This run uses the IHP SG13G2 PDK with a modified .lib file. The gates' delay, capacitance and power values were changed, so the results differ from those of the original IHP SG13G2. The other PDK files (.lef, .gds, wire RC) are unchanged.

## src/rtl/bullet_scheduler.sv

```systemverilog
// bullet_scheduler
//   Per-tank fire controller, clocked once per video frame. Decodes the fire
//   key from four USB keycode bytes and enforces a magazine, a cooldown
//   between accepted shots and a timed reload. Bullet slots are handed out
//   round-robin, skipping slots that are still in flight.
//
//   Optional feature macro: AUTOFIRE_EN
//     defined   - in IDLE a held key keeps firing (level trigger)
//     undefined - every shot needs a release and a fresh press (edge trigger)
//
// Ports
//   frame_clk        frame tick, only clock
//   reset_n          asynchronous active-low reset
//   clear            synchronous round restart
//   enable           game is in its playing state
//   keycode0..3      current USB keycodes
//   slot_busy[2:0]   bullet slot i is in flight
//   launch[2:0]      one-hot, one-frame spawn pulse for slot i
//   ammo[3:0]        shots left in the magazine
//   reloading        reload in progress
//   fire_denied      one-frame pulse for a rejected fire request
module bullet_scheduler #(
    parameter logic [7:0]  FIRE_KEY = 8'd44,
    parameter int unsigned COOLDOWN = 8,
    parameter int unsigned MAG_SIZE = 6,
    parameter int unsigned RELOAD   = 60
) (
    input  logic       frame_clk,
    input  logic       reset_n,
    input  logic       clear,
    input  logic       enable,
    input  logic [7:0] keycode0,
    input  logic [7:0] keycode1,
    input  logic [7:0] keycode2,
    input  logic [7:0] keycode3,
    input  logic [2:0] slot_busy,
    output logic [2:0] launch,
    output logic [3:0] ammo,
    output logic       reloading,
    output logic       fire_denied
);

    typedef enum logic [1:0] {
        ST_IDLE     = 2'd0,
        ST_COOLDOWN = 2'd1,
        ST_RELOAD   = 2'd2
    } state_t;

    state_t     state, state_n;
    logic [7:0] cnt, cnt_n;
    logic [3:0] ammo_n;
    logic [1:0] ptr, ptr_n;
    logic       fire_req_d, fire_req_d_n;
    logic [2:0] launch_n;
    logic       fire_denied_n;

    logic       fire_req;
    logic       press;
    logic       trigger;
    logic       found;
    logic [1:0] slot;
    logic [1:0] cand;

    function automatic logic [1:0] next_slot(input logic [1:0] s);
        return (s >= 2'd2) ? 2'd0 : s + 2'd1;
    endfunction

    always_ff @(posedge frame_clk or negedge reset_n) begin
        if (!reset_n) begin
            state       <= ST_IDLE;
            cnt         <= '0;
            ammo        <= 4'(MAG_SIZE);
            ptr         <= '0;
            fire_req_d  <= 1'b0;
            launch      <= '0;
            fire_denied <= 1'b0;
        end else begin
            state       <= state_n;
            cnt         <= cnt_n;
            ammo        <= ammo_n;
            ptr         <= ptr_n;
            fire_req_d  <= fire_req_d_n;
            launch      <= launch_n;
            fire_denied <= fire_denied_n;
        end
    end

    assign reloading = (state == ST_RELOAD);

    always_comb begin
        fire_req = enable && ((keycode0 == FIRE_KEY) || (keycode1 == FIRE_KEY) ||
                              (keycode2 == FIRE_KEY) || (keycode3 == FIRE_KEY));
        press    = fire_req && !fire_req_d;
`ifdef AUTOFIRE_EN
        trigger  = fire_req;
`else
        trigger  = press;
`endif

        // First free slot searching ptr, ptr+1, ptr+2 (mod 3).
        found = 1'b0;
        slot  = '0;
        cand  = ptr;
        for (int unsigned i = 0; i < 3; i++) begin
            if (!found && !slot_busy[cand]) begin
                found = 1'b1;
                slot  = cand;
            end
            cand = next_slot(cand);
        end

        state_n       = state;
        cnt_n         = cnt;
        ammo_n        = ammo;
        ptr_n         = ptr;
        launch_n      = '0;
        fire_denied_n = 1'b0;
        fire_req_d_n  = fire_req;

        if (clear) begin
            state_n = ST_IDLE;
            cnt_n   = '0;
            ammo_n  = 4'(MAG_SIZE);
            ptr_n   = '0;
        end else if (enable) begin
            unique case (state)
                ST_IDLE: begin
                    if (trigger) begin
                        if ((ammo != 4'd0) && found) begin
                            launch_n[slot] = 1'b1;
                            ammo_n         = ammo - 4'd1;
                            ptr_n          = next_slot(slot);
                            if (ammo == 4'd1) begin
                                cnt_n   = 8'(RELOAD - 1);
                                state_n = ST_RELOAD;
                            end else begin
                                cnt_n   = 8'(COOLDOWN - 1);
                                state_n = ST_COOLDOWN;
                            end
                        end else begin
                            fire_denied_n = 1'b1;
                        end
                    end
                end
                ST_COOLDOWN: begin
                    // Held key under autofire is denied only on its leading edge.
                    fire_denied_n = press;
                    if (cnt == 8'd0) state_n = ST_IDLE;
                    else             cnt_n   = cnt - 8'd1;
                end
                ST_RELOAD: begin
                    fire_denied_n = press;
                    if (cnt == 8'd0) begin
                        ammo_n  = 4'(MAG_SIZE);
                        state_n = ST_IDLE;
                    end else begin
                        cnt_n = cnt - 8'd1;
                    end
                end
                default: state_n = ST_IDLE;
            endcase
        end
    end

endmodule

```

## config.mk

```make
export PLATFORM = ihp-sg13g2
export DESIGN_NAME = bullet_scheduler
export DESIGN_NICKNAME = d
export VERILOG_FILES = /design/src/rtl/bullet_scheduler.sv
export SDC_FILE = /design/constraint.sdc
export NUM_CORES = 1
export LEC_CHECK = 0
export BUFFER_PORTS_ARGS = -buffer_cell sg13g2_buf_2
export CAP_MARGIN = 15
export CORE_MARGIN = 25
export CORE_UTILIZATION = 55
export DETAILED_ROUTE_END_ITERATION = 10
export HOLD_SLACK_MARGIN = 0.02
export LIB_FILES = /design/modified/sg13g2_stdcell_typ_1p20V_25C.lib
export PLACE_DENSITY = 0.88
export SLEW_MARGIN = 20
export SYNTH_ARGS = -nofsm -noshare
export SYNTH_HDL_FRONTEND = slang
export SYNTH_SLANG_ARGS = --single-unit
```

## constraint.sdc

```tcl
create_clock -name frame_clk -period 4.3 [get_ports frame_clk]
set_input_delay 0.645 -clock frame_clk [delete_from_list [all_inputs] [get_ports frame_clk]]
set_output_delay 0.645 -clock frame_clk [all_outputs]
set_load 0.01 [all_outputs]
```

## ihp-sg13g2_excerpts/config.mk

```make
# Some lines of ihp-sg13g2/config.mk
# A value set with ?= is a default, which the design's own settings replace.
export DONT_USE_CELLS += \
sg13g2_lgcp_1 \
sg13g2_sighold \
sg13g2_slgcp_1 \
sg13g2_dfrbp_2
export IO_PLACER_V ?= Metal2
export IO_PLACER_H ?= Metal3
export CORE_MARGIN ?= 17.5
export PLACE_DENSITY ?= 0.65
export MIN_ROUTING_LAYER    ?= Metal2
export MAX_ROUTING_LAYER    ?= Metal5
```

## ihp-sg13g2_excerpts/tech.lef

```lef
# Some lines of ihp-sg13g2/lef/sg13g2_tech.lef
LAYER Metal1
  TYPE ROUTING ;
  DIRECTION HORIZONTAL ;
  PITCH 0.42 ;
  WIDTH 0.16 ;
END Metal1
LAYER Metal2
  TYPE ROUTING ;
  DIRECTION VERTICAL ;
  PITCH 0.48 ;
  WIDTH 0.20 ;
END Metal2
LAYER Metal3
  TYPE ROUTING ;
  DIRECTION HORIZONTAL ;
  PITCH 0.42 ;
  WIDTH 0.20 ;
END Metal3
LAYER Metal4
  TYPE ROUTING ;
  DIRECTION VERTICAL ;
  PITCH 0.48 ;
  WIDTH 0.20 ;
END Metal4
LAYER Metal5
  TYPE ROUTING ;
  DIRECTION HORIZONTAL ;
  PITCH 0.42 ;
  WIDTH 0.20 ;
END Metal5
# Some lines of ihp-sg13g2/lef/sg13g2_stdcell.lef
SITE CoreSite
  CLASS CORE ;
  SIZE 0.48 BY 3.78 ;
END CoreSite
```

## ihp-sg13g2_excerpts/setRC.tcl

```tcl
# Some lines of ihp-sg13g2/setRC.tcl
# kohm/um and pF/um, for estimates until the routed wires are extracted.
set_layer_rc -layer Metal2 -resistance 2.53519E-03 -capacitance 1.69121E-04
set_layer_rc -layer Metal3 -resistance 1.54329E-03 -capacitance 1.82832E-04
set_layer_rc -layer Metal4 -resistance 6.31424E-04 -capacitance 1.66454E-04
set_layer_rc -layer Metal5 -resistance 6.84051E-04 -capacitance 8.57431E-05
set_wire_rc -signal -resistance 2.07259E-03 -capacitance 1.73072E-04
set_wire_rc -clock -resistance 2.48603E-03 -capacitance 1.44812E-04
```

## ihp-sg13g2_excerpts/modified/cells.lib

```liberty
/* modified .lib: these are not the original PDK's values */
/* An excerpt, not the whole library; the values are the modified ones that the flow read. Cells:
   for some kinds of gate, the type with the most total area after synthesis of the first run. It
   also covers part of the worst setup path after layout of the first run. Delay tables are given
   for some arcs of that path, cut to the rows and columns near its slews and loads. Where several
   tables fit an arc's edges, the slowest sets its delay; tables that set no delay on this path are
   left out. Further tables are examples, with their first few index points only. Other cells,
   attributes and tables are omitted. */
/* /design/modified/sg13g2_stdcell_typ_1p20V_25C.lib (modified) */
library (sg13g2_stdcell_typ_1p20V_25C) {
  delay_model : table_lookup;
  capacitive_load_unit (1,pf);
  leakage_power_unit : "1pW";
  time_unit : "1ns";
  voltage_unit : "1V";
  input_threshold_pct_fall : 50;
  input_threshold_pct_rise : 50;
  nom_voltage : 1.2;
  output_threshold_pct_fall : 50;
  output_threshold_pct_rise : 50;
  slew_lower_threshold_pct_fall : 20;
  slew_lower_threshold_pct_rise : 20;
  slew_upper_threshold_pct_fall : 80;
  slew_upper_threshold_pct_rise : 80;
  power_lut_template (POWER_7x7ds1) {
    variable_1 : input_transition_time;
    variable_2 : total_output_net_capacitance;
  }
  lu_table_template (TIMING_DELAY_7x7ds1) {
    variable_1 : input_net_transition;
    variable_2 : total_output_net_capacitance;
  }
  power_lut_template (passive_POWER_7x1ds1) {
    variable_1 : input_transition_time;
  }
  cell (sg13g2_a21o_1) {
    area : 12.7008;
    pin (X) {
      direction : "output";
      function : "((A1*A2)+B1)";
      timing () {
        related_pin : "A2";
        timing_sense : positive_unate;
        timing_type : combinational;
        when : "!B1";
        cell_rise (TIMING_DELAY_7x7ds1) {
          index_1 ("0.0186, 0.0966");
          index_2 ("0.001, 0.0234, 0.039, 0.0648");
          values ( \
            "0.0923131, 0.169253, 0.217109, 0.295452", \
            "0.128523, 0.205925, 0.253778, 0.332203" \
          );
        }
      }
    }
    pin (A1) {
      direction : "input";
      capacitance : 0.00288063;
    }
    pin (A2) {
      direction : "input";
      capacitance : 0.00297578;
    }
    pin (B1) {
      direction : "input";
      capacitance : 0.00278953;
    }
  }
  cell (sg13g2_a21oi_1) {
    area : 9.072;
    cell_leakage_power : 121.346;
    pin (Y) {
      direction : "output";
      function : "!((A1*A2)+B1)";
      internal_power () {
        related_pin : "B1";
        rise_power (POWER_7x7ds1) {
          index_1 ("0.0186, 0.0966, 0.174");
          index_2 ("0.001, 0.0234, 0.039");
          values ( \
            "0.00218273, 0.00261823, 0.00257806", \
            "0.00212488, 0.00237601, 0.00242276", \
            "0.00227476, 0.0023015, 0.00235942" \
          );
        }
      }
    }
    pin (A1) {
      direction : "input";
      capacitance : 0.00319476;
    }
    pin (A2) {
      direction : "input";
      capacitance : 0.00323246;
    }
    pin (B1) {
      direction : "input";
      capacitance : 0.00305099;
    }
  }
  cell (sg13g2_a22oi_1) {
    area : 10.8486;
    pin (Y) {
      direction : "output";
      function : "!((A1*A2)+(B1*B2))";
      timing () {
        related_pin : "B2";
        timing_sense : negative_unate;
        timing_type : combinational;
        when : "(A1 * !A2)";
        cell_rise (TIMING_DELAY_7x7ds1) {
          index_1 ("0.0186, 0.0966");
          index_2 ("0.001, 0.0234, 0.039, 0.0648");
          values ( \
            "0.0532757, 0.197608, 0.295758, 0.457615", \
            "0.0836229, 0.236152, 0.334682, 0.496995" \
          );
        }
      }
    }
    pin (A1) {
      direction : "input";
      capacitance : 0.00328983;
    }
    pin (A2) {
      direction : "input";
      capacitance : 0.00328143;
    }
    pin (B1) {
      direction : "input";
      capacitance : 0.00322014;
    }
    pin (B2) {
      direction : "input";
      capacitance : 0.00319631;
    }
  }
  cell (sg13g2_and2_1) {
    area : 9.072;
    cell_leakage_power : 104.584;
    pin (X) {
      direction : "output";
      function : "(A*B)";
      timing () {
        related_pin : "B";
        timing_sense : positive_unate;
        timing_type : combinational;
        cell_rise (TIMING_DELAY_7x7ds1) {
          index_1 ("0.174, 0.3294");
          index_2 ("0.001, 0.0234, 0.039");
          values ( \
            "0.143746, 0.226617, 0.27775", \
            "0.179319, 0.265143, 0.316184" \
          );
        }
      }
    }
    pin (A) {
      direction : "input";
      capacitance : 0.00300022;
    }
    pin (B) {
      direction : "input";
      capacitance : 0.00299262;
    }
  }
  cell (sg13g2_and3_1) {
    area : 12.7008;
    pin (X) {
      direction : "output";
      function : "(A*B*C)";
      timing () {
        related_pin : "C";
        timing_sense : positive_unate;
        timing_type : combinational;
        cell_fall (TIMING_DELAY_7x7ds1) {
          index_1 ("0.0186, 0.0966, 0.174");
          index_2 ("0.001, 0.0234, 0.039");
          values ( \
            "0.080876, 0.149535, 0.190905", \
            "0.12589, 0.19539, 0.23692", \
            "0.156396, 0.227504, 0.26913" \
          );
        }
      }
    }
    pin (A) {
      direction : "input";
      capacitance : 0.00299215;
    }
    pin (B) {
      direction : "input";
      capacitance : 0.002967;
    }
    pin (C) {
      direction : "input";
      capacitance : 0.00297653;
    }
  }
  cell (sg13g2_buf_1) {
    area : 7.2576;
    cell_leakage_power : 135.69;
    pin (X) {
      direction : "output";
      function : "A";
    }
    pin (A) {
      direction : "input";
      capacitance : 0.00226339;
    }
  }
  cell (sg13g2_buf_2) {
    area : 9.072;
    pin (X) {
      direction : "output";
      function : "A";
      timing () {
        related_pin : "A";
        timing_sense : positive_unate;
        timing_type : combinational;
        cell_fall (TIMING_DELAY_7x7ds1) {
          index_1 ("0.0186, 0.0966");
          index_2 ("0.001, 0.0468");
          values ( \
            "0.0622687, 0.125019", \
            "0.0992753, 0.163352" \
          );
        }
      }
    }
    pin (A) {
      direction : "input";
      capacitance : 0.00261926;
    }
  }
  cell (sg13g2_dfrbpq_1) {
    area : 48.9888;
    cell_leakage_power : 638.145;
    pin (Q) {
      direction : "output";
      function : "IQ";
      timing () {
        related_pin : "CLK";
        timing_sense : non_unate;
        timing_type : rising_edge;
        cell_rise (TIMING_DELAY_7x7ds1) {
          index_1 ("0.0186, 0.0966, 0.174");
          index_2 ("0.001, 0.0234");
          values ( \
            "0.176633, 0.250358", \
            "0.219088, 0.293463", \
            "0.248094, 0.322332" \
          );
        }
      }
    }
    pin (CLK) {
      direction : "input";
      capacitance : 0.00279738;
      internal_power () {
        rise_power (passive_POWER_7x1ds1) {
          index_1 ("0.0186, 0.0966, 0.174");
          values ( \
            "0.0082851, 0.00799537, 0.00801517" \
          );
        }
      }
    }
    pin (D) {
      direction : "input";
      capacitance : 0.00143382;
    }
    pin (RESET_B) {
      direction : "input";
      capacitance : 0.00513753;
    }
    ff (IQ,IQN) {
      clear : "RESET_B'";
      clocked_on : "CLK";
      next_state : "D";
    }
  }
  cell (sg13g2_inv_1) {
    area : 5.4432;
    cell_leakage_power : 61.7431;
    pin (Y) {
      direction : "output";
      function : "!(A)";
      timing () {
        related_pin : "A";
        timing_sense : negative_unate;
        timing_type : combinational;
        cell_rise (TIMING_DELAY_7x7ds1) {
          index_1 ("0.0186, 0.0966, 0.174");
          index_2 ("0.001, 0.0234");
          values ( \
            "0.0180969, 0.0747093", \
            "0.0350534, 0.112094", \
            "0.0435242, 0.141706" \
          );
        }
      }
    }
    pin (A) {
      direction : "input";
      capacitance : 0.00369901;
    }
  }
  cell (sg13g2_mux2_1) {
    area : 18.144;
    cell_leakage_power : 160.12;
    pin (X) {
      direction : "output";
      function : "(!S*A0)+(S*A1)";
      timing () {
        related_pin : "S";
        timing_sense : negative_unate;
        timing_type : combinational;
        when : "(A0 * !A1)";
        cell_fall (TIMING_DELAY_7x7ds1) {
          index_1 ("0.0966, 0.174, 0.3294");
          index_2 ("0.001, 0.0234, 0.039");
          values ( \
            "0.190911, 0.264177, 0.304413", \
            "0.214525, 0.28766, 0.328062", \
            "0.248398, 0.321637, 0.361928" \
          );
        }
      }
    }
    pin (A0) {
      direction : "input";
      capacitance : 0.0035591;
    }
    pin (A1) {
      direction : "input";
      capacitance : 0.0036923;
    }
    pin (S) {
      direction : "input";
      capacitance : 0.0064644;
    }
  }
  cell (sg13g2_nand2_1) {
    area : 7.2576;
    cell_leakage_power : 86.9328;
    pin (Y) {
      direction : "output";
      function : "!(A*B)";
      timing () {
        related_pin : "A";
        timing_sense : negative_unate;
        timing_type : combinational;
        cell_rise (TIMING_DELAY_7x7ds1) {
          index_1 ("0.0186, 0.0966");
          index_2 ("0.001, 0.0234, 0.039");
          values ( \
            "0.01772, 0.067751, 0.101475", \
            "0.0340904, 0.10102, 0.135947" \
          );
        }
      }
    }
    pin (A) {
      direction : "input";
      capacitance : 0.00415574;
    }
    pin (B) {
      direction : "input";
      capacitance : 0.00428849;
    }
  }
  cell (sg13g2_nor3_1) {
    area : 9.072;
    cell_leakage_power : 78.9198;
    pin (Y) {
      direction : "output";
      function : "!(A+B+C)";
      internal_power () {
        related_pin : "C";
        rise_power (POWER_7x7ds1) {
          index_1 ("0.0186, 0.0966, 0.174");
          index_2 ("0.001, 0.0234");
          values ( \
            "0.00310468, 0.0034462", \
            "0.00296359, 0.00322198", \
            "0.00308668, 0.00316369" \
          );
        }
      }
    }
    pin (A) {
      direction : "input";
      capacitance : 0.00364329;
    }
    pin (B) {
      direction : "input";
      capacitance : 0.00365693;
    }
    pin (C) {
      direction : "input";
      capacitance : 0.0035075;
    }
  }
  cell (sg13g2_nor3_2) {
    area : 16.3296;
    pin (Y) {
      direction : "output";
      function : "!(A+B+C)";
      timing () {
        related_pin : "B";
        timing_sense : negative_unate;
        timing_type : combinational;
        cell_rise (TIMING_DELAY_7x7ds1) {
          index_1 ("0.0186, 0.0966, 0.174");
          index_2 ("0.001, 0.0468");
          values ( \
            "0.0608156, 0.253231", \
            "0.083889, 0.280579", \
            "0.0975767, 0.305194" \
          );
        }
      }
    }
    pin (A) {
      direction : "input";
      capacitance : 0.00696922;
    }
    pin (B) {
      direction : "input";
      capacitance : 0.00695968;
    }
    pin (C) {
      direction : "input";
      capacitance : 0.00674194;
    }
  }
  cell (sg13g2_o21ai_1) {
    area : 9.072;
    cell_leakage_power : 88.648;
    pin (Y) {
      direction : "output";
      function : "!((A1+A2)*B1)";
      timing () {
        related_pin : "A1";
        timing_sense : negative_unate;
        timing_type : combinational;
        cell_rise (TIMING_DELAY_7x7ds1) {
          index_1 ("0.0186, 0.0966, 0.174");
          index_2 ("0.001, 0.0234, 0.039");
          values ( \
            "0.0735256, 0.24599, 0.364082", \
            "0.104883, 0.281635, 0.400039", \
            "0.125272, 0.312142, 0.430979" \
          );
        }
      }
    }
    pin (A1) {
      direction : "input";
      capacitance : 0.00421444;
    }
    pin (A2) {
      direction : "input";
      capacitance : 0.00417575;
    }
    pin (B1) {
      direction : "input";
      capacitance : 0.00401204;
    }
  }
  cell (sg13g2_or2_1) {
    area : 9.072;
    cell_leakage_power : 88.4691;
    pin (X) {
      direction : "output";
      function : "(A+B)";
      timing () {
        related_pin : "A";
        timing_sense : positive_unate;
        timing_type : combinational;
        cell_rise (TIMING_DELAY_7x7ds1) {
          index_1 ("0.0186, 0.0966");
          index_2 ("0.001, 0.0234");
          values ( \
            "0.0450934, 0.0978728", \
            "0.0748243, 0.128022" \
          );
        }
      }
    }
    pin (A) {
      direction : "input";
      capacitance : 0.00291312;
    }
    pin (B) {
      direction : "input";
      capacitance : 0.0027106;
    }
  }
}
```

# results with the modified .lib
# The excerpt's cells in the synthesized netlist of the first run
# synth_cells_by_type
cell_type	n	total_area_um2
dfrbpq_1	21	1028.8
a21oi_1	15	136.1
nor3_1	13	117.9
nand2_1	16	116.1
o21ai_1	11	99.8
and2_1	10	90.7
mux2_1	5	90.7
a22oi_1	5	54.2
buf_1	6	43.5
inv_1	8	43.5
a21o_1	3	38.1
and3_1	3	38.1
or2_1	4	36.3
nor3_2	2	32.7
types not in the excerpt (14)	66	704.0
total	188	2670.6

# Cell delays on the worst setup path of the routed design of the first run
# With extracted wires. A load is pins plus wire; the timer also models wire resistance, so a delay can differ from the table's value at that load.
# layout_launch
path_kind	input to register
input_arrival_ns	0.6450
# layout_arcs
cell_type	pins	edges	wire_delay_in_ns	input_slew_ns	fanout	output_load_pF	arc_delay_ns	out_arrival_ns
buf_2	A->X	fall->fall	0.0000	0.0001	5	0.0211	0.0808	0.7258
and3_1	C->X	fall->fall	0.0001	0.0444	1	0.0051	0.1084	0.8344
a22oi_1	B2->Y	fall->rise	0.0000	0.0329	6	0.0272	0.2287	1.0631
and2_1	B->X	rise->rise	0.0001	0.2786	2	0.0133	0.2142	1.2774
a21o_1	A2->X	rise->rise	0.0002	0.0808	6	0.0358	0.2364	1.5140
mux2_1	S->X	rise->fall	0.0003	0.1672	1	0.0075	0.2336	1.7479
nor3_2	B->Y	fall->rise	0.0000	0.0520	1	0.0037	0.0821	1.8300
# layout_path_end
arrival_time_ns	1.8301
t_required_ns	4.3657
slack_ns	2.5357

# results with the modified .lib
==> results.toml, run 1 <==
[outcome]
status = "complete, no violations"

[drt]
wire_per_inst_um = 23.8
drt_pass1_iterations = 5
wl_mm = 5.78
wirelength_metal2_mm = 2.75
route.detailed.drc = 0
viasPerCell = 6.13
route.metal4.wl_um = 241
vias = 1490
drtIter0Drc = 101
wl_metal3_mm = 2.79
antenna_left = 0

[cts]
clk_latency_ns = 0.20
cts_resized = 0
cts_setup_buffers = 0
cts_hold_buf = 0
cts_buffers = 5
cts-root-buf = "buf_2"
clkSlewWorstSetupHoldPaths_ns = 0.07
cts_htree_levels = 2
cts_sinks = 21
tritoncts = "done"
cts_buffer_depth = 2

[sta]
slew_violations = 0
finalHoldViolations = 0
drv_fanout = 0
fmax_mhz = 567
finalSetupViolCount = 0
worst_slew_pin_slew_ns = 0.373
period_share_pct = 41.0
finalClockSkew_ns = 0.0117
layout_min_cycle_time_ns = 1.76
tns_ns = 0
rsz0062_at_grt = "false"
slew-limit-headroom_pct = 85.1
timing.final.ws_setup_ns = 2.54

[global_route]
first_global_vias = 1567
grt_max_degree = 9
gr-usage-all-layers_pct = 5.94
overflow = 0
antenna_found_initial = 0
grt_pass1_wl_mm = 9.42

[synth]
synth.distinct_cells = 28
synthMuxAreaShare_pct = 3.40
synthCells = 188
ys_seq_area_share_pct = 38.5
syn_avg_cell_area_um2 = 14.2
synthesis.nets = 227
synth-xor-area-share_pct = 0
synth_comb_area_leader = "simple AND/OR/NAND/NOR gates"
synth_flop_cell = "dfrbpq_1"
syn_area_um2 = 2670
synth_seq_cells = 21
yosys.area_share.simple_pct = 38.7
ys_warn_count = 1
synth-compound-area-share_pct = 15.0

[die]
start_util_pct = 56.8
num_io_pins = 48
die_h_um = 120
coreArea_um2 = 4700
die_w_um = 120
rows = 18
dieArea_um2 = 14300
taps = 0

[final_layout]
area_growth_pct = 18.1
final_common_cell = "buf_2"
layout_common_cells = "buf_2, dfrbpq_1, nand2_1, a21oi_1, nor2_1"
fillers = 233
antennaDiodeCount = 0
final_area_um2 = 3160
fin_nets = 281
drive_above_1_share_pct = 26.3

[critical_path]
timing.rr.start = "ammo[0]"
worstReg2RegEnd = "cnt[4]"
path_class = "in -> reg"
worstPathRequired_ns = 4.37
cp-end-kind = "flip-flop"
arrival_ns = 1.83
critical_path.max_fanout = 6
startpoint_type = "primary input"
reg2reg_slack_ns = 2.71
reg2reg_depth = 6

[power]
irDropWorstVdd_mv = 1.24
leakage_uw = 0.119
power_density_nw_per_um2 = 153

[min_path]
hold_path_end = "ammo[3]"
min_delay_path_depth = 1
min_from = "ammo[3]"
min_path_type = "reg -> reg"

[placed_design]
hpwl_mm = 4.80
pre_cts_ws_ns = 2.34
io_buffers = 47
place_area_um2 = 3080
gp_congestion = 0.593

[run]
maxCapViolCount = 0
sequential cells by signal, summed over array words and instances, names as in the netlist:
register	count
ptr	2
fire_req_d	1
ammo	4
launch	3
cnt	8
state	2
fire_denied	1
metrics by stage:
stage	hold slack [ns]	power, µW	util [%]	std cells
after CTS	0.349	482	67.1	243
after global placement	0.324	413	65.5	235
after detailed placement	0.329	416	65.5	235
final	0.342	484	67.1	243
after global routing	0.371	518	67.1	243
after floorplan	0.338	376	-	188
layer usage:
metal   GRT usage [%]  vias to the layer above  share of wire, %
Metal5              0                        -                 0
Metal1              -                      802                 -
Metal2           13.8                      643                48
Metal3           10.2                       45                48
Metal4          0.133                        0               4.2
worst max-delay path by stage:
stage	startpoint	to
after global routing	slot_busy[1]	cnt[4]
after floorplan	slot_busy[1]	cnt[4]
after detailed placement	slot_busy[1]	cnt[4]
final	slot_busy[1]	cnt[4]
after global placement	slot_busy[1]	cnt[4]
after CTS	slot_busy[1]	cnt[4]
synthesized netlist by cell type (4+ instances only):
library cell / instances / share of area, %
dfrbpq_1: 21 / 39
nand2_1: 16 / 4.3
a21oi_1: 15 / 5.1
nor2_1: 14 / 3.8
nor3_1: 13 / 4.4
o21ai_1: 11 / 3.7
and2_1: 10 / 3.4
nor4_1: 10 / 4.1
nor2b_1: 9 / 3.1
inv_1: 8 / 1.6
nand2b_1: 8 / 2.7
buf_1: 6 / 1.6
nand4_1: 6 / 2.4
a22oi_1: 5 / 2.0
mux2_1: 5 / 3.4
a221oi_1: 4 / 2.2
or2_1: 4 / 1.4
cell type report:
type / instances / area [µm²] / area share (%)
clock buffer: 8 / 72.6 / 2.30
inverter: 8 / 43.5 / 1.38
multi-input combinational: 151 / 1530 / 48.4
sequential: 21 / 1030 / 32.6
timing repair buffer: 55 / 484 / 15.4
critical path, cell delays in order:
cell and delay (ns):
buf_2 0.08, and3_1 0.11, a22oi_1 0.23, and2_1 0.21, a21o_1 0.24, mux2_1 0.23, nor3_2 0.08
power by group:
| part | switching (µW) | total, µW | internal [µW] |
|---|---|---|---|
| clock network | 40.6 | 68.3 | 27.6 |
| logic | 109 | 176 | 67.2 |
| registers | 21.6 | 239 | 217 |
| total | 171 | 484 | 312 |
cell families (layout without fill, tap and decap cells):
| kind of cell | after synthesis | after routing |
|---|---|---|
| flops | 21 | 21 |
| buf+inv | 16 | 71 |
| compound gates | 39 | 39 |
| simple gates | 107 | 107 |
| mux | 5 | 5 |
No activity file was read; power rests on OpenSTA's default activity.
==> run 2, diff against run 1 <==
- ABC_AREA: unset -> 1
- CORE_UTILIZATION: 55 -> 53
- PLACE_DENSITY: 0.88 -> 0.85
- clock period: 4.3 -> 1.65 ns (I/O delays scaled with it)
# results with the modified .lib
==> run 2 against run 1 <==
Core utilization decreased by 0.16 points. Combinational power increased to 3.2 times the previous value. Synthesized cell count is 18% higher. Global-route usage is 0.46 points lower. Worst hold slack got worse by 0.11 ns. Power increased to 3.1 times the previous value. Design area increased by 2.5%.
==> results.toml, run 2 <==
[outcome]
status = "complete, no violations"

[synth]
synthTopCellsByArea = "dfrbpq_1, nand2_1, nor2_1"
ys_warn_count = 1
syn_area_um2 = 2720
synth_top_cell_area_share_pct = 37.8
yosysMostFrequentCell = "nand2_1"
syn_avg_cell_area_um2 = 12.3
yosys.area.top_type = "dfrbpq_1"
ys_seq_area_share_pct = 37.8
ys_top_cells_by_count = "nand2_1, nor2_1, inv_1"
synthCells = 221
synth_seq_cells = 21
synthesis.nets = 260
synth_flop_cell = "dfrbpq_1"
synth.distinct_cells = 23

[die]
num_io_pins = 48
coreArea_um2 = 4830
rows = 18
taps = 0
start_util_pct = 56.3
die_w_um = 122
dieArea_um2 = 14800
die_h_um = 122

[cts]
cts_hold_buf = 0
cts_sinks = 21
cts-root-buf = "buf_4"
clkSlewWorstSetupHoldPaths_ns = 0.05
cts_htree_levels = 2
cts_resized = 0
tritoncts = "done"
cts_buffer_depth = 2
cts_setup_buffers = 0
cts_buffers = 5
clk_latency_ns = 0.20

[critical_path]
worstPathCellList = "inv_1, nand3_1, nand3_1, nand3_1, nand2_1, inv_1, nand2_1, nand2_2, nand3_1, nand2_2, nand2_1"
cpLargestDelayFamily = "simple AND/OR/NAND/NOR gates"
critical_path.max_fanout = 8
startpoint_type = "flip-flop"
max_stage_delay_ns = 0.40
cp_slowest_cell = "nand3_1"
path_class = "reg -> reg"
reg2reg_slack_ns = 0.16
cp_num_buf_inv = 2
arrival_ns = 1.56
crit_top_cell = "nand3_1"
crit_cells = 11
cp-end-kind = "flip-flop"
worstPathRequired_ns = 1.72
reg2reg_depth = 11

[sta]
holdWs_ns = 0.234
slew_violations = 0
finalHoldViolations = 0
drv_fanout = 0
finalClockSkew_ns = 0.00894
worst_slew_pin_slew_ns = 0.489
layout_min_cycle_time_ns = 1.49
fmax_mhz = 673
period_share_pct = 90.1
rsz0062_at_grt = "false"
slew-limit-headroom_pct = 80.5
tns_ns = 0
finalSetupViolCount = 0

[drt]
route.detailed.drc = 0
wl_mm = 5.54
viasPerCell = 5.42
wire_per_inst_um = 19.8
drt_pass1_iterations = 4
antenna_left = 0
drtIter0Drc = 53
vias = 1512

[power]
p_total_uw = 1510
leakage_uw = 0.121
irDropWorstVdd_mv = 4.15
power_density_nw_per_um2 = 466

[global_route]
antenna_found_initial = 0
overflow = 0
first_global_vias = 1476
grt_pass1_wl_mm = 8.77
grt_max_degree = 9
gr-usage-all-layers_pct = 5.48

[placed_design]
hpwl_mm = 4.61
place_area_um2 = 3140
io_buffers = 47
gp_congestion = 0.464
dp_cells = 271

[min_path]
min_path_type = "in -> reg"
min_delay_path_depth = 3

[final_layout]
largest_reg_flops = 8
drive_above_1_share_pct = 25.4
area_growth_pct = 18.9
regMostFlops = "cnt"
top_regs = "cnt x8, ammo x4, launch x3"
fin_nets = 317
layout_common_cells = "nand2_1, buf_2, nor2_1, inv_1, dfrbpq_1"
final_common_cell = "nand2_1"
antennaDiodeCount = 0
fillers = 273
final_area_um2 = 3240
fin_cells = 279

[run]
maxCapViolCount = 0
-- run 2: cell types whose count changed after synthesis, moves of 11 or more --
cell and delta:
a21oi_1 -11, inv_1 +16, nand2_1 +47, nand2_2 +11, nand3_1 +14, nor2_1 +15, nor3_1 -11
-- run 2: report_power, final --
| part | internal [µW] | total [µW] | switching [µW] |
|---|---|---|---|
| Sequential | 632 | 725 | 93.3 |
| Clock | 111 | 229 | 118 |
| Combinational | 202 | 555 | 352 |
| Total | 945 | 1510 | 564 |
-- run 2: stage by stage --
step | worst slack (ns) | utilization (%)
5_1_grt | 0.00558 | 66.9
3_5_place_dp | 0.0956 | 64.9
3_3_place_gp | 0.151 | 64.9
4_1_cts | 0.157 | 66.9
2_1_floorplan | 0.438 | -
6_report | 0.163 | 66.9
-- run 2: cell type report --
| cell class | count | area [µm²] | area share, % |
|---|---|---|---|
| multi-input cells | 171 | 1490 | 46.1 |
| flip-flops and latches | 21 | 1030 | 31.8 |
| repair buffers | 55 | 484 | 15.0 |
| inverters | 24 | 131 | 4.04 |
| clock buffers | 8 | 99.8 | 3.08 |
-- run 2: worst paths after layout --
| path | startpoint | to |
|---|---|---|
| max | ptr[1] | cnt[0] |
| min | enable | fire_req_d |
| max reg2reg | ptr[1] | cnt[0] |
| min reg2reg | cnt[6] | cnt[6] |
| max in group asynchronous | reset_n | ammo[1] |
| min in group asynchronous | reset_n | cnt[6] |
-- run 2: tightest hold or removal path, cell delays in order --
cell and delay, ns:
buf_2 0.08, nand2_1 0.05, inv_1 0.03
-- run 2: kinds of logic (layout without fill, tap and decap cells) --
group                  after synthesis  in the layout  synth area share [%]
AND/OR/NAND/NOR                    159            159                  49.6
buffers and inverters               29             87                  7.34
flip-flops                          21             21                  37.8
AO/OA/AOI/OAI                        8              8                  3.07
XOR/XNOR                             4              4                  2.13
-- run 2: routing by layer --
metal	global-route usage (%)	up-vias	wire [µm]
Metal1	-	835	-
Metal2	15.1	654	3390
Metal3	7.69	23	2060
Metal4	0	0	85
Metal5	0	-	0
==> run 3, diff against run 2 <==
- RECOVER_POWER: unset -> 50
# results with the modified .lib
==> run 3 against run 2 <==
Wire length down 0.18%. Power about the same. Setup slack barely moved. Largest power group unchanged. Critical path depth did not move. Sequential share of layout area up 0.054 points. Worst hold slack hardly changed.
==> results.toml, run 3 (synthesized netlist as in run 2, its figures left out) <==
[outcome]
status = "complete, no violations"

[critical_path]
reg2reg_depth = 11
startpoint_type = "flip-flop"
worstReg2RegEnd = "cnt[0]"
critical_path.max_fanout = 8
worstPathRequired_ns = 1.72
arrival_ns = 1.56
timing.rr.start = "ptr[1]"
reg2reg_slack_ns = 0.16
path_class = "reg -> reg"
cp-end-kind = "flip-flop"

[global_route]
top_usage_layer = "Metal2"
grt_max_degree = 9
antenna_found_initial = 0
first_global_vias = 1476
use_metal4_pct = 0
gr-usage-all-layers_pct = 5.48
use_metal3_pct = 7.69
grt_pass1_wl_mm = 8.77
overflow = 0
grt_util_metal2_pct = 15.1

[min_path]
min_delay_path_depth = 3
hold_path_end = "fire_req_d"
min_path_type = "in -> reg"
min_from = "enable"

[final_layout]
area_growth_pct = 18.7
fillers = 273
antennaDiodeCount = 0
regMostFlops = "cnt"
final_common_cell = "nand2_1"
fin_nets = 317
largest_reg_flops = 8
top_regs = "cnt x8, ammo x4, launch x3"
layout_common_cells = "nand2_1, buf_2, nor2_1, inv_1, dfrbpq_1"
drive_above_1_share_pct = 24.4

[placed_design]
gp_congestion = 0.464
io_buffers = 47
hpwl_mm = 4.61
pre_cts_ws_ns = 0.0956

[drt]
wl_mm = 5.53
vias = 1515
route.detailed.drc = 0
wire_per_inst_um = 19.8
viasPerCell = 5.43
antenna_left = 0
drt_pass1_iterations = 4
drtIter0Drc = 51

[sta]
period_share_pct = 90.1
slew-limit-headroom_pct = 80.5
tns_ns = 0
fmax_mhz = 673
finalSetupViolCount = 0
rsz0062_at_grt = "false"
layout_min_cycle_time_ns = 1.49
finalClockSkew_ns = 0.00894
worst_slew_pin_slew_ns = 0.489
timing.final.ws_setup_ns = 0.163
drv_fanout = 0
slew_violations = 0
finalHoldViolations = 0

[cts]
cts_hold_buf = 0
cts_htree_levels = 2
cts_resized = 0
cts-root-buf = "buf_4"
tritoncts = "done"
cts_buffers = 5
clkSlewWorstSetupHoldPaths_ns = 0.05
cts_buffer_depth = 2
cts_sinks = 21
clk_latency_ns = 0.20
cts_setup_buffers = 0

[die]
die_h_um = 122
coreArea_um2 = 4830
rows = 18
taps = 0
num_io_pins = 48
dieArea_um2 = 14800
start_util_pct = 56.3
die_w_um = 122

[power]
leakage_uw = 0.121
p_total_uw = 1510
power_density_nw_per_um2 = 467
irDropWorstVdd_mv = 4.15

[run]
maxCapViolCount = 0
## run 3: changes by cell type in the layout (fill, tap and decap cells not counted)
cell | before | now
buf_2 | 50 | 47
buf_1 | 8 | 11
## run 3: critical path, cell delays in order, from the launching register on
cell      delay (ns)
dfrbpq_1        0.29
inv_1           0.10
nand3_1         0.06
nand3_1         0.12
nand3_1         0.06
nand2_1         0.06
inv_1           0.05
nand2_1         0.06
nand2_2         0.07
nand3_1         0.40
nand2_2         0.06
nand2_1         0.04
## run 3: power by group
part / total [µW] / switching, µW / internal, µW
sequential: 725 / 93.3 / 632
combinational: 555 / 353 / 202
clock: 229 / 118 / 111
## run 3: through the flow
stage	util, %	area [µm²]	hold slack, ns	std cells
floorplan	-	2720	0.291	221
global placement	64.9	3140	0.303	271
detailed placement	64.9	3140	0.306	271
CTS	66.9	3240	0.226	279
global route	66.8	3230	0.217	279
finish	66.8	3230	0.234	279
## run 3: how the worst max path moves through the flow
stage | slack, ns | startpoint | to | cells past startpoint
3_5_place_dp | 0.1 | keycode1[4] | cnt[0] | 13
2_1_floorplan | 0.44 | cnt[0] | cnt[0] | 11
4_1_cts | 0.16 | ptr[1] | cnt[2] | 11
3_3_place_gp | 0.15 | keycode1[4] | cnt[0] | 13
5_1_grt | 0.006 | ptr[1] | cnt[4] | 11
6_report | 0.16 | ptr[1] | cnt[0] | 11
## run 3: per-layer routing
layer	up-vias	wire length (µm)
Metal2	655	3380
Metal5	-	0
Metal4	0	89
Metal3	25	2060
Metal1	835	-
## run 3: layout make-up
cell class                      count  area (µm²)  area share (%)
Sequential cell                    21        1030            31.9
Clock buffer                        8        99.8            3.09
Inverter                           24         131            4.04
Timing Repair Buffer               55         479            14.8
Multi-Input combinational cell    171        1490            46.2
